## config.mk

```make
export PLATFORM = ihp-sg13g2
export DESIGN_NAME = fetch_unit
export DESIGN_NICKNAME = d
export VERILOG_FILES = /design/src/rtl/cpu_pkg.sv /design/src/rtl/fetch_buffer.sv /design/src/rtl/fetch_unit.sv
export SDC_FILE = /design/constraint.sdc
export NUM_CORES = 1
export LEC_CHECK = 0
export BUFFER_PORTS_ARGS = -buffer_cell sg13g2_buf_4
export CAP_MARGIN = 30
export CORE_MARGIN = 20
export CORE_UTILIZATION = 55
export CTS_BUF_LIST = sg13g2_buf_4 sg13g2_buf_8
export DETAILED_ROUTE_END_ITERATION = 10
export GPL_TIMING_DRIVEN = 1
export PLACE_DENSITY = 0.79
export SYNTH_ARGS = -nofsm -noshare
export SYNTH_HDL_FRONTEND = slang
export SYNTH_SLANG_ARGS = --single-unit
```

## constraint.sdc

```tcl
create_clock -name clk -period 4.61 [get_ports clk]
set_clock_uncertainty 0.15 [all_clocks]
set_input_delay 0.461 -clock clk [delete_from_list [all_inputs] [get_ports clk]]
set_output_delay 0.461 -clock clk [all_outputs]
set_load 0.005 [all_outputs]
```

## src/rtl/cpu_pkg.sv

```systemverilog
// rtl/cpu_pkg.sv - shared CPU types and constants for the fetch path
package cpu_pkg;

  localparam int          XLEN        = 32;
  localparam logic [31:0] NOP_INSTR   = 32'h00000013;
  localparam logic [31:0] INSTR_BYTES = 32'd4;

  typedef struct packed {
    logic [XLEN-1:0] pc;
    logic [XLEN-1:0] instr;
  } fetch_entry_t;

endpackage

```

## src/rtl/fetch_buffer.sv

```systemverilog
// rtl/fetch_buffer.sv - synchronous FIFO of fetch entries with flush
module fetch_buffer
  import cpu_pkg::*;
#(
  parameter int DEPTH = 2,
  localparam int AW = $clog2(DEPTH),
  localparam int CW = AW + 1
) (
  input  logic         clk,
  input  logic         rst,
  input  logic         push_i,
  input  fetch_entry_t entry_i,
  input  logic         pop_i,
  input  logic         flush_i,
  output logic [CW-1:0] count_o,
  output fetch_entry_t head_o
);

  fetch_entry_t  mem_q [DEPTH];
  logic [AW-1:0] wr_ptr_q, wr_ptr_d;
  logic [AW-1:0] rd_ptr_q, rd_ptr_d;
  logic [CW-1:0] count_q, count_d;
  logic          pop_ok;
  logic          push_ok;

  assign pop_ok  = pop_i & (count_q != '0);
  // A push into a full buffer is only legal when the head leaves in the same cycle
  assign push_ok = push_i & ((count_q != CW'(DEPTH)) | pop_ok);

  always_comb begin
    wr_ptr_d = wr_ptr_q;
    rd_ptr_d = rd_ptr_q;
    count_d  = count_q;
    if (flush_i) begin
      wr_ptr_d = '0;
      rd_ptr_d = '0;
      count_d  = '0;
    end else begin
      if (push_ok) wr_ptr_d = wr_ptr_q + AW'(1);
      if (pop_ok)  rd_ptr_d = rd_ptr_q + AW'(1);
      case ({push_ok, pop_ok})
        2'b10:   count_d = count_q + CW'(1);
        2'b01:   count_d = count_q - CW'(1);
        default: count_d = count_q;
      endcase
    end
  end

  always_ff @(posedge clk or posedge rst) begin
    if (rst) begin
      wr_ptr_q <= '0;
      rd_ptr_q <= '0;
      count_q  <= '0;
    end else begin
      wr_ptr_q <= wr_ptr_d;
      rd_ptr_q <= rd_ptr_d;
      count_q  <= count_d;
    end
  end

  always_ff @(posedge clk) begin
    if (push_ok && !flush_i) mem_q[wr_ptr_q] <= entry_i;
  end

  assign count_o = count_q;
  assign head_o  = mem_q[rd_ptr_q];

endmodule

```

## src/rtl/fetch_unit.sv

```systemverilog
// rtl/fetch_unit.sv - instruction fetch initiator for a registered-read instruction memory
module fetch_unit
  import cpu_pkg::*;
#(
  parameter logic [31:0] RESET_PC  = 32'h00000000,
  parameter int          BUF_DEPTH = 2
) (
  input  logic        clk,
  input  logic        rst,
  input  logic        fetch_en_ip,
  input  logic        redirect_ip,
  input  logic [31:0] redirect_pc_ip,
  output logic [31:0] pc_op,
  input  logic [31:0] instr_ip,
  output logic        instr_valid_op,
  input  logic        instr_ready_ip,
  output logic [31:0] instr_op,
  output logic [31:0] instr_pc_op
);

  localparam int CW = $clog2(BUF_DEPTH) + 1;

  logic [31:0]   pc_q, pc_d;
  logic          inflight_q, inflight_d;
  logic [31:0]   inflight_pc_q, inflight_pc_d;
  logic [CW-1:0] count;
  fetch_entry_t  head;
  fetch_entry_t  push_entry;
  logic          pop;
  logic          issue;
  logic [CW-1:0] occ;

  assign pop   = instr_valid_op & instr_ready_ip;
  assign occ   = count + CW'(inflight_q);
  // Slot freed by this cycle's pop may be reused by a new issue
  assign issue = fetch_en_ip & ~redirect_ip & ((occ - CW'(pop)) < CW'(BUF_DEPTH));

  always_comb begin
    pc_d          = pc_q;
    inflight_d    = 1'b0;
    inflight_pc_d = inflight_pc_q;
    if (redirect_ip) begin
      pc_d = {redirect_pc_ip[31:2], 2'b00};
    end else if (issue) begin
      inflight_d    = 1'b1;
      inflight_pc_d = pc_q;
      pc_d          = pc_q + INSTR_BYTES;
    end
  end

  always_ff @(posedge clk or posedge rst) begin
    if (rst) begin
      pc_q          <= RESET_PC;
      inflight_q    <= 1'b0;
      inflight_pc_q <= '0;
    end else begin
      pc_q          <= pc_d;
      inflight_q    <= inflight_d;
      inflight_pc_q <= inflight_pc_d;
    end
  end

  assign push_entry = '{pc: inflight_pc_q, instr: instr_ip};

  fetch_buffer #(.DEPTH(BUF_DEPTH)) u_buf (
    .clk     (clk),
    .rst     (rst),
    .push_i  (inflight_q & ~redirect_ip),
    .entry_i (push_entry),
    .pop_i   (pop & ~redirect_ip),
    .flush_i (redirect_ip),
    .count_o (count),
    .head_o  (head)
  );

  assign pc_op          = pc_q;
  assign instr_valid_op = (count != '0);
  assign instr_op       = instr_valid_op ? head.instr : NOP_INSTR;
  assign instr_pc_op    = instr_valid_op ? head.pc : '0;

endmodule
```

======== Yosys cells after proc, flatten, opt, wreduce, memory -nomap -nowiden ========
Memories as Yosys holds them, arrays and structs flattened.
Index checks and enable logic that the tools add are counted.
storage, ports and cells
  flip-flop bits (word level) ............. 69
  RAM bits ................................ 128
  input bits .............................. 69
  output and inout bits ................... 97
  logic and storage cells ................. 49
  memories kept ........................... 1
memories
  name         depth  width  rd ports  clocked after memory_dff  write ports  line                text
  u_buf.mem_q  2      64     1         0                         1            fetch_buffer.sv:19  fetch_entry_t mem_q [DEPTH];
cells by class
  add/sub/neg operators ................... 7
  order comparisons ....................... 1
  eq/ne operators ......................... 3
  multiplexer cells ....................... 14
  bitwise gates (word level) .............. 9
  reduce and logical (&&, ||, !) cells .... 8
operators with widths
  operator                                             number
  two-way mux 32 bit                                   4
  adder 32 x 3 -> 32 bit, second input constant        1
  two-way mux 1 bit                                    8
  nonzero test 2 bit                                   4
  bitwise AND 1 bit                                    7
  one-hot mux 2 bit (2 select lines)                   1
  nonzero test 3 bit                                   1
  adder 1 bit, second input constant                   2
  adder 2 x 1 -> 2 bit                                 1
  adder 2 x 1 -> 2 bit, second input constant          1
  equality test 2 x 1 -> 1 bit, second input constant  1
  equality test 2 bit, second input constant           1
  < comparator 2 bit, second input constant            1
  two-way mux 2 bit                                    1
  != test 2 bit, second input constant                 1
  AND reduction 2 bit                                  1
  subtractor 2 x 1 -> 2 bit                            1
  subtractor 2 x 1 -> 2 bit, second input constant     1
  logical AND 1 bit                                    1
  logical NOT 1 bit                                    1
  NOT 1 bit                                            1
  OR 1 bit                                             1

======== Depth between registers and ports, before layout ========
Gate-level depths: netlist of the first run.
  word-level depth ........................ 9
  gate-level depth with buffers ........... 8
  gate-level depth less buffers ........... 6

======== Cells and area by module ========
A second synthesis of the first run with hierarchy kept.
unflattened totals
  cell total of the unflattened synthesis .. 725
  area total of the unflattened synthesis .. 16855.8 um2
by module, submodules not included
  module        times used  cells each  area an instance (um2)  seq. area each (um2)
  fetch_buffer  1           371         10694.1                 6466.5
  fetch_unit    1           354         6161.7                  2988.3

======== Worst setup path after synthesis of the first run ========
Ideal clock, no wire load.
  path kind ............................... in2reg
  from .................................... input instr_ready_ip
  to ...................................... register pc_q[21], in the netlist pc_op[21]
  library setup time ...................... 0.128 ns
  data arrival time ....................... 1.374 ns
  data required time ...................... 4.332 ns
  slack ................................... 2.959 ns
  stages .................................. 7
  path through ............................ nor2b_1 -> mux2_1 -> nor4_2 -> buf_8 -> nand4_1 -> xor2_1 -> o21ai_1
between the ends
  cells in the longest elaborated chain, start to end .. 5
ends and longest elaborated chain
  element                              line              text
  start, declared                      fetch_unit.sv:16  input logic instr_ready_ip,
  bitwise AND 1 bit                    fetch_unit.sv:33  assign pop = instr_valid_op & instr_ready_ip;
  subtractor 2 x 1 -> 2 bit            fetch_unit.sv:36  assign issue = fetch_en_ip & ~redirect_ip & ((occ - CW'(pop)) < CW'(BUF_DEPTH));
  < comparator 2 bit                   fetch_unit.sv:36
  bitwise AND 1 bit                    fetch_unit.sv:36
  nonzero test 2 bit (no source line)  n/a
  end signal, assigned                 fetch_unit.sv:57  pc_q <= pc_d;
  end, declared                        fetch_unit.sv:23  logic [31:0] pc_q, pc_d;
Every way passes these cells.
A chain may end at the register's enable or synchronous reset.

======== Final worst setup path of the first run ========
  from .................................... register u_buf.rd_ptr_q
  to ...................................... output instr_op[4]
between the ends
  cells in the longest elaborated chain, start to end .. 2
ends and longest elaborated chain
  element                 line                text
  start, declared         fetch_buffer.sv:21  logic [AW-1:0] rd_ptr_q, rd_ptr_d;
  start signal, assigned  fetch_buffer.sv:56  rd_ptr_q <= rd_ptr_d;
  memory (2 x 64 bit)     n/a
  two-way mux 32 bit      fetch_unit.sv:78    assign instr_op = instr_valid_op ? head.instr : NOP_INSTR;
  end, declared           fetch_unit.sv:17    output logic [31:0] instr_op,
Every way passes these cells.

==> results by group, run 1 <==
Clock network
  – Cts bufs inserted: 49
  – Post-CTS sizing: 0
  – Maximum clock path buffer count: 3
  – Worst skew pair latency: 0.30 ns
  – CTS clock-pin slew for the worst setup and hold paths: 0.03 ns
  – Post-CTS setup repair buffer count: 0
  – TritonCTS clock tree: done
  – Root buffer cell: buf_8
  – Clk sinks: 189
  – CTS Hold Bufs: 0
  – H-tree levels: 5

Worst setup path
  – Slowest cell on crit path: dfrbpq_1
  – Worst setup EP type: output pin
  – Internal reg-to-reg setup slack: 2.31 ns
  – Crit-path cells: buf_1 > buf_1 > buf_1 > buf_1 > buf_1 > buf_1 > nand2b_1 > nand3_1 > buf_4
  – Critical path type: register to output pin
  – Crit path top cell by count: buf_1
  – Critical path launch point type: register
  – Required time worst endpoint: 4.00 ns
  – Crit-path max FO: 8
  – CP peak stage delay: 0.25 ns
  – Reg2reg end: u_buf.mem_q[0][8]
  – Worst Path Arrival: 1.85 ns
  – FF-to-FF path depth: 7
  – RR Startpoint: u_buf.count_o[0]

Synthesis
  – Top cell type's share of synthesized area: 57.9%
  – Post-Synthesis Cells: 774
  – Mean post-synth cell area: 20.7 sq um
  – Synth cell types: 30
  – Synth Register Bits: 189
  – Synth area leader: dfrbpq_1
  – Top FF cell, synth: dfrbpq_1
  – Yosys warnings: 1
  – Synthesized area: 16000 sq um
  – Synth area leaders: dfrbpq_1, mux2_1, nand2_1
  – Post-synthesis sequential area ratio: 57.9%

Min path
  – Hold_sp: inflight_pc_q[25]
  – Hold Path Class: register to register
  – WHS Path Cells: 2
  – Hold path endpoint: inflight_pc_q[25]

STA
  – Slew headroom: 71.4%
  – WHS: 0.145 ns
  – Final TNS setup: 0 ns
  – Final WS setup: 2.14 ns
  – Max-fanout violation count: 1
  – Worst Tran Pin Value: 0.717 ns
  – Final period util: 53.5%
  – RSZ-0062 raised after global routing: false
  – Fin. Hold Viols: 0
  – Setup Viol. Count Final: 0
  – Min Tclk post-route: 2.47 ns
  – FMAX: 406 MHz
  – Max-slew violation count: 0

GRT
  – Vias in the first global route: 6581
  – Tot GR Track Use: 8.53%
  – First-pass GRT wire length: 44.1 mm
  – Antenna violations before repair: 0
  – Global route overflow: 0
  – Largest net degree at the start of global routing: 17

Place
  – Inst Count DP: 1072
  – Buffers on Ports: 159
  – RD Place Congestion: 0.559
  – Dpl hpwl: 22.2 mm
  – Pre-CTS setup slack: 2.09 ns
  – Post-DP Area: 19200 sq um

Floorplanning
  – IO Pins: 166
  – Die X: 211 microns
  – Core area: 28300 sq um
  – Die area: 44300 sq um
  – Initial Util: 56.6%
  – Tap cells: 0
  – Num rows: 44
  – Die height: 211 microns

Routing
  – Via Count: 6033
  – 1st-pass router iterations: 5
  – Wire length per cell: 25.0 microns
  – Routed Antenna Nets: 0
  – Vias/cell: 5.37
  – Residual DRC count: 0
  – Drt total wl: 28.1 mm
  – Initial drt markers: 237

Finish
  – Cell area after layout: 20300 sq um
  – # fillers: 1189
  – Share of cells above drive strength 1: 18.9%
  – Final #Nets: 1192
  – Core Util, Final: 72.0%
  – Non-filler cells, final: 1124
  – N_diodes: 0
  – Area delta synth->final: 27.2%

Run
  – Max Cap Viol: 0

Power
  – LEAKAGE: 655 nW
  – Total power: 4.62 mW
  – Power Dens Cells: 227 nW/um^2
  – Max rail drop VDD: 2240 uV

Outcome
  – Failing checks: fanout limit
  – Status: complete, but fails checks
## registers in the layout (all words and copies together) (netlist names)
register        flops
inflight_pc_q      30
u_buf.mem_q       124
pc_op              30
inflight_q          1
u_buf.count_o       2
u_buf.rd_ptr_q      1
u_buf.wr_ptr_q      1
## routing by layer
metal | global-route usage, % | wire length, microns | vias up
Metal1 | - | - | 3345
Metal4 | 0.0597 | 344 | 0
Metal3 | 14.8 | 13500 | 49
Metal2 | 19.8 | 14200 | 2639
Metal5 | 0 | 0 | -
## kinds of logic after synthesis
logic type	share of synthesized area, %
AND/OR/NAND/NOR	12.2
multiplexers	17.4
other	0.0908
AO/OA/AOI/OAI	5.83
XOR/XNOR	2.72
flip-flops	57.9
buffers and inverters	3.90
## worst max-delay path by stage
stage                                 from                 end  slack (ns)
after floorplan                        rst   inflight_pc_q[10]        2.65
after global placement      instr_ready_ip  u_buf.mem_q[0][11]        2.15
after detailed placement    instr_ready_ip   u_buf.mem_q[0][7]        2.09
after CTS                   u_buf.rd_ptr_q         instr_op[4]        2.11
after global routing      u_buf.count_o[0]         instr_op[1]        1.92
final                       u_buf.rd_ptr_q         instr_op[4]        2.14
## synthesized netlist by cell type (all sizes together) (4+ instances only)
cell type  count
a21oi         63
buf           58
dfrbpq       189
inv           12
mux2         153
nand2        103
nand2b        66
nand3         10
nand4          7
nor2          10
nor2b          4
nor3          13
o21ai         35
or2            4
xnor2         19
xor2          11
## where the power goes
| part | internal, mW | switching [mW] |
|---|---|---|
| logic | 0.328 | 0.176 |
| clock network | 0.779 | 0.437 |
| registers | 2.74 | 0.160 |
| total | 3.85 | 0.772 |
## placed cells by master (no fill, tap or decap), types with 2 or more instances in the layout
master and instances:
dfrbpq_1 189, buf_4 159, mux2_1 152, tiehi 124
nand2_1 103, buf_1 71, nand2b_1 66, a21oi_1 63
buf_8 49, o21ai_1 35, xnor2_1 19, inv_1 15
nor3_1 12, xor2_1 11, nand3_1 10, nor2_1 9
nand4_1 7, nor2b_1 4, or2_1 4, tielo 4
or3_1 3, and4_1 3, and3_1 3, a221oi_1 3
and2_1 2
## critical path, delay by kind of cell (launching register included)
kind                   cells  cell delay [ns]
buffers and inverters      7             1.11
DFF                        1             0.25
and+or+nand+nor            2             0.18
## area by class of cell
type                       count  area [sq um]  share of cell area, %
clock inverter                 3          16.3                 0.0803
timing repair buffer         230          2820                   13.9
inverter                      12          65.3                  0.321
tie                          128           929                   4.57
sequential                   189          9260                   45.5
clock buffer                  49          1160                   5.68
multi-input combinational    513          6090                   30.0
No activity file was read; power rests on OpenSTA's default activity.
==> inputs of run 2 (changes only) <==
Settings changed: CORE_UTILIZATION 55 to 52, PLACE_DENSITY 0.79 to 0.78.
Clock period 4.61 ns to 2 ns, I/O delays scaled along.
==> run 2 against run 1 <==
  * The run still ends with fanout limit unresolved
  * Critical path depth stayed put
  * Worst hold slack worse by 0.093 ns
  * First-iteration DRC count is 14% lower
  * Flip-flop and latch count stayed put
  * Cell count is 7.2% higher
  * Worst setup slack worse by 2.0 ns
  * Clock-buffer cell count stayed put
  * Clock power is 130% higher
  * Sequential share of layout area is 2.6 points lower
  * Register-to-register slack worse by 2.1 ns
  * Critical path type is now input port to register
  * Critical endpoint is now pc_op[19]
  * Largest cell class unchanged
==> results by group, run 2 (synthesized netlist as in run 1, its figures left out) <==
Clock network
  – TritonCTS clock tree: done
  – Post-CTS setup repair buffer count: 0
  – Worst skew pair latency: 0.30 ns
  – Maximum clock path buffer count: 3
  – Root buffer cell: buf_8
  – Clk sinks: 189
  – Cts bufs inserted: 49
  – CTS clock-pin slew for the worst setup and hold paths: 0.03 ns
  – Post-CTS sizing: 0
  – H-tree levels: 5

Floorplanning
  – Core area: 29800 sq um
  – Die area: 46400 sq um
  – Die X: 215 microns
  – Initial Util: 53.7%
  – Num rows: 45
  – Tap cells: 0
  – Die height: 215 microns
  – IO Pins: 166

Power
  – Power Dens Cells: 500 nW/um^2
  – Total power: 10.8 mW
  – LEAKAGE: 709 nW
  – Max rail drop VDD: 6350 uV

Finish
  – Area delta synth->final: 34.9%
  – Commonest non-fill, non-tap cell in the layout: dfrbpq_1
  – Cell area after layout: 21600 sq um
  – Register name with the most flops: u_buf.mem_q
  – Non-filler cells, final: 1205
  – Max FFs per register: 124
  – Share of cells above drive strength 1: 18.9%
  – N_diodes: 0
  – Commonest non-fill, non-tap cells in the layout: dfrbpq_1, buf_4, mux2_1
  – Final #Nets: 1273

Routing
  – Initial drt markers: 203
  – Wire length per cell: 24.7 microns
  – Routed Antenna Nets: 0
  – Vias/cell: 5.30
  – Residual DRC count: 0
  – Via Count: 6384
  – Drt total wl: 29.8 mm
  – 1st-pass router iterations: 4

STA
  – Max-fanout violation count: 1
  – Setup Viol. Count Final: 0
  – Max-slew violation count: 0
  – Final period util: 94.7%
  – Worst Tran Pin Value: 0.413 ns
  – WHS: 0.0519 ns
  – Slew headroom: 83.5%
  – RSZ-0062 raised after global routing: false
  – FMAX: 528 MHz
  – Fin. Hold Viols: 0
  – Final TNS setup: 0 ns
  – Min Tclk post-route: 1.89 ns

Place
  – Inst Count DP: 1090
  – Dpl hpwl: 22.6 mm
  – Buffers on Ports: 159
  – RD Place Congestion: 0.550
  – Post-DP Area: 19400 sq um

Worst setup path
  – Crit-path cells: dlygate4sd3_1 > buf_4 > nor2b_1 > mux2_1 > nor4_2 > buf_1 > nand2_1 > xor2_1 > o21ai_1
  – Critical path type: input port to register
  – Required time worst endpoint: 2.02 ns
  – Crit-path max FO: 8
  – Slowest cell on crit path: nor4_2
  – Critical path launch point type: input port
  – Worst setup EP type: register
  – CP peak stage delay: 0.39 ns
  – Worst Path Arrival: 1.92 ns

GRT
  – Vias in the first global route: 6936
  – Largest net degree at the start of global routing: 17
  – Antenna violations before repair: 0
  – Global route overflow: 0
  – Tot GR Track Use: 8.72%
  – First-pass GRT wire length: 46.6 mm

Outcome
  – Failing checks: fanout limit
  – Status: complete, but fails checks

Min path
  – Hold Path Class: input port to register

Run
  – Max Cap Viol: 0
-- run 2: changes by cell type in the layout (fill, tap and decap cells not counted) --
cell / before / now
buf_2: 0 / 12
buf_8: 49 / 51
buf_4: 159 / 161
dlygate4sd3_1: 0 / 63
buf_1: 71 / 73
-- run 2: path summary, 6_finish.rpt --
check / slack [ns] / endpoint / start / depth (start not counted)
max: 0.11 / pc_op[19] / instr_ready_ip / 9
min: 0.05 / inflight_q / redirect_ip / 4
max reg2reg: 0.19 / pc_op[19] / inflight_q / 7
min reg2reg: 0.15 / inflight_pc_q[24] / inflight_pc_q[24] / 2
max in group asynchronous: 1.10 / inflight_pc_q[31] / rst / 4
min in group asynchronous: 0.23 / pc_op[24] / rst / 3
-- run 2: layout make-up --
class	instances	area, sq um
clock buffer	49	1160
sequential	189	9260
inverter	12	65.3
multi-input combinational	513	6090
timing repair buffer	311	4050
tie	128	929
fill	1208	8230
clock inverter	3	16.3
-- run 2: critical path: cells and delay by family --
kind | cells | cell delay (ns)
AO/OA/AOI/OAI | 1 | 0.09
XOR/XNOR | 1 | 0.11
buffers and inverters | 3 | 0.67
AND/OR/NAND/NOR | 3 | 0.60
multiplexers | 1 | 0.26
-- run 2: through the flow --
step                setup WS, ns  util, %
detailed placement         0.246     65.0
finish                     0.106     72.4
global route              0.0590     72.4
CTS                        0.161     72.4
global placement           0.269     65.0
floorplan                  0.305        -
-- run 2: per-layer routing --
metal | up-vias | wire length [microns] | part of all wire (%) | track usage, %
Metal1 | 3514 | - | - | -
Metal2 | 2799 | 15100 | 51 | 20.4
Metal3 | 69 | 14200 | 48 | 15.0
Metal4 | 2 | 410 | 1.4 | 0.0288
Metal5 | - | 6 | 0.020 | 0
-- run 2: timing repair --
item,4_1_cts,5_1_grt
endpoints found under the hold margin,95,0
hold buffers,63,0
endpoints found under the setup margin,0,0
-- run 2: power by group --
group	internal [mW]	switching, mW
sequential	6.32	0.369
combinational	0.832	0.435
clock	1.80	1.03
==> inputs of run 3 (changes only) <==
==> constraint.sdc (replaced) <==
create_clock -name clk -period 2 [get_ports clk]
set_clock_uncertainty 0.15 [all_clocks]
set_input_delay 0.1 -clock clk [delete_from_list [all_inputs] [get_ports clk]]
set_output_delay 0.1 -clock clk [all_outputs]
set_load 0.005 [all_outputs]
==> run 3 against run 2 <==
  * Largest cell class unchanged
  * Combinational power about the same
  * Clock power about the same
  * Power increased by 0.14%
  * Largest power group unchanged
  * Worst setup slack improved by 0.11 ns
  * Highest routed layer is now Metal4
  * Sequential share of layout area about the same
  * Maximum frequency increased by 5.9%
  * Critical path type is now register to register
  * First-iteration DRC count increased by 6.9%
  * Non-clock buffer count decreased by 3
  * The run still ends with fanout limit unresolved
  * Critical path depth decreased by 2
==> results by group, run 3 (synthesized netlist as in run 1, its figures left out) <==
STA
  – Slew headroom: 83.9%
  – Setup Viol. Count Final: 0
  – Max-fanout violation count: 1
  – Final TNS setup: 0 ns
  – FMAX: 559 MHz
  – Min Tclk post-route: 1.79 ns
  – Worst Tran Pin Value: 0.404 ns
  – Max-slew violation count: 0
  – Fin. Hold Viols: 0
  – WHS: 0.00910 ns
  – RSZ-0062 raised after global routing: false
  – Final period util: 89.5%

Floorplanning
  – Die height: 215 microns
  – IO Pins: 166
  – Tap cells: 0
  – Core area: 29800 sq um
  – Die area: 46400 sq um
  – Num rows: 45
  – Die X: 215 microns
  – Initial Util: 53.7%

Routing
  – Initial drt markers: 217
  – Drt total wl: 29.6 mm
  – Metal2 WL: 15.2 mm
  – Top routing layer in use: Metal4
  – Via Count: 6338
  – Wire length per cell: 24.6 microns
  – WL Metal3: 14.2 mm
  – Metal4 WL: 270 microns
  – Vias/cell: 5.27
  – 1st-pass router iterations: 4
  – Residual DRC count: 0
  – Routed Antenna Nets: 0

Power
  – Clock Power Share: 26.3%
  – Sw Ratio: 17.1%
  – Gate power share: 11.7%
  – Register share of total power: 62.0%
  – Power Dens Cells: 500 nW/um^2
  – P_int: 8.95 mW
  – Switch Pwr: 1.84 mW
  – LEAKAGE: 693 nW
  – Max rail drop VDD: 10600 uV

GRT
  – Vias in the first global route: 6885
  – Antenna violations before repair: 0
  – Global route overflow: 0
  – Largest net degree at the start of global routing: 17
  – Tot GR Track Use: 8.61%
  – First-pass GRT wire length: 46.0 mm

Clock network
  – CTS Hold Bufs: 66
  – CTS clock-pin slew for the worst setup and hold paths: 0.03 ns
  – TritonCTS clock tree: done
  – Root buffer cell: buf_8
  – H-tree levels: 5
  – Worst skew pair latency: 0.31 ns
  – Maximum clock path buffer count: 3
  – Clk sinks: 189
  – Post-CTS sizing: 0
  – Cts bufs inserted: 49
  – Post-CTS setup repair buffer count: 0

Worst setup path
  – FF-to-FF path depth: 7
  – Delay-heaviest family, CP: simple AND/OR/NAND/NOR gates
  – Critical path launch point type: register
  – Reg2reg end: pc_op[23]
  – Worst Path Arrival: 1.81 ns
  – Crit path buffers/inverters: 1
  – Slowest cell on crit path: nor4_2
  – Crit-path max FO: 8
  – Crit-path cells: nor2b_1 > mux2_1 > nor4_2 > buf_1 > nand2_1 > xor2_1 > o21ai_1
  – RR Startpoint: inflight_q
  – Required time worst endpoint: 2.02 ns
  – CP peak stage delay: 0.39 ns
  – Critical path type: register to register
  – Internal reg-to-reg setup slack: 0.21 ns
  – Worst setup EP type: register

Outcome
  – Failing checks: fanout limit
  – Status: complete, but fails checks

Finish
  – # fillers: 1265
  – Area delta synth->final: 35.0%
  – Commonest non-fill, non-tap cells in the layout: dfrbpq_1, buf_4, mux2_1
  – Commonest non-fill, non-tap cell in the layout: dfrbpq_1
  – Final #Nets: 1270
  – N_diodes: 0
  – Share of cells above drive strength 1: 18.8%
  – Max FFs per register: 124
  – Register name with the most flops: u_buf.mem_q

Place
  – Buffers on Ports: 159
  – Dpl hpwl: 22.2 mm
  – RD Place Congestion: 0.550

Run
  – Max Cap Viol: 0

Min path
  – Hold Path Class: input port to asynchronous set/reset pin
## run 3: area by class of cell
class | instances | area (sq um) | area share, %
tie cells | 128 | 929 | 4.30
inverters | 12 | 65.3 | 0.302
clock buffers | 49 | 1160 | 5.35
flip-flops and latches | 189 | 9260 | 42.9
multi-input cells | 513 | 6090 | 28.2
repair buffers | 308 | 4080 | 18.9
clock inverters | 3 | 16.3 | 0.0756
## run 3: power groups by stage
stage	logic (mW)	clock network [mW]	registers, mW
2_1_floorplan	0.802	0	6.59
3_3_place_gp	1.14	0	6.72
3_5_place_dp	1.17	0	6.75
4_1_cts	1.26	2.88	6.70
5_1_grt	1.38	3.05	6.79
6_report	1.26	2.84	6.69
## run 3: metrics by stage
| stage | utilization, % | power, mW | area (sq um) | cells | worst slack [ns] |
|---|---|---|---|---|---|
| after floorplan | - | 7.40 | 16900 | 900 | 0.405 |
| after global placement | 64.9 | 7.86 | 19300 | 1084 | 0.297 |
| after detailed placement | 64.9 | 7.91 | 19300 | 1084 | 0.234 |
| after CTS | 72.5 | 10.8 | 21600 | 1202 | 0.218 |
| after global routing | 72.5 | 11.2 | 21600 | 1202 | 0.0872 |
| final | 72.5 | 10.8 | 21600 | 1202 | 0.211 |
## run 3: routing by layer
metal | up-vias | GRT usage, %
Metal5 | - | 0
Metal4 | 0 | 0
Metal3 | 64 | 14.9
Metal2 | 2775 | 20.1
Metal1 | 3499 | -
## run 3: worst max-delay path by stage
stage                     from                end  slack [ns]  depth (start not counted)
floorplan                  rst  inflight_pc_q[10]        0.40                          1
global placement    inflight_q          pc_op[19]        0.30                          7
detailed placement  inflight_q          pc_op[23]        0.23                          7
CTS                 inflight_q          pc_op[23]        0.22                          7
global route        inflight_q          pc_op[23]        0.09                          7
finish              inflight_q          pc_op[23]        0.21                          7
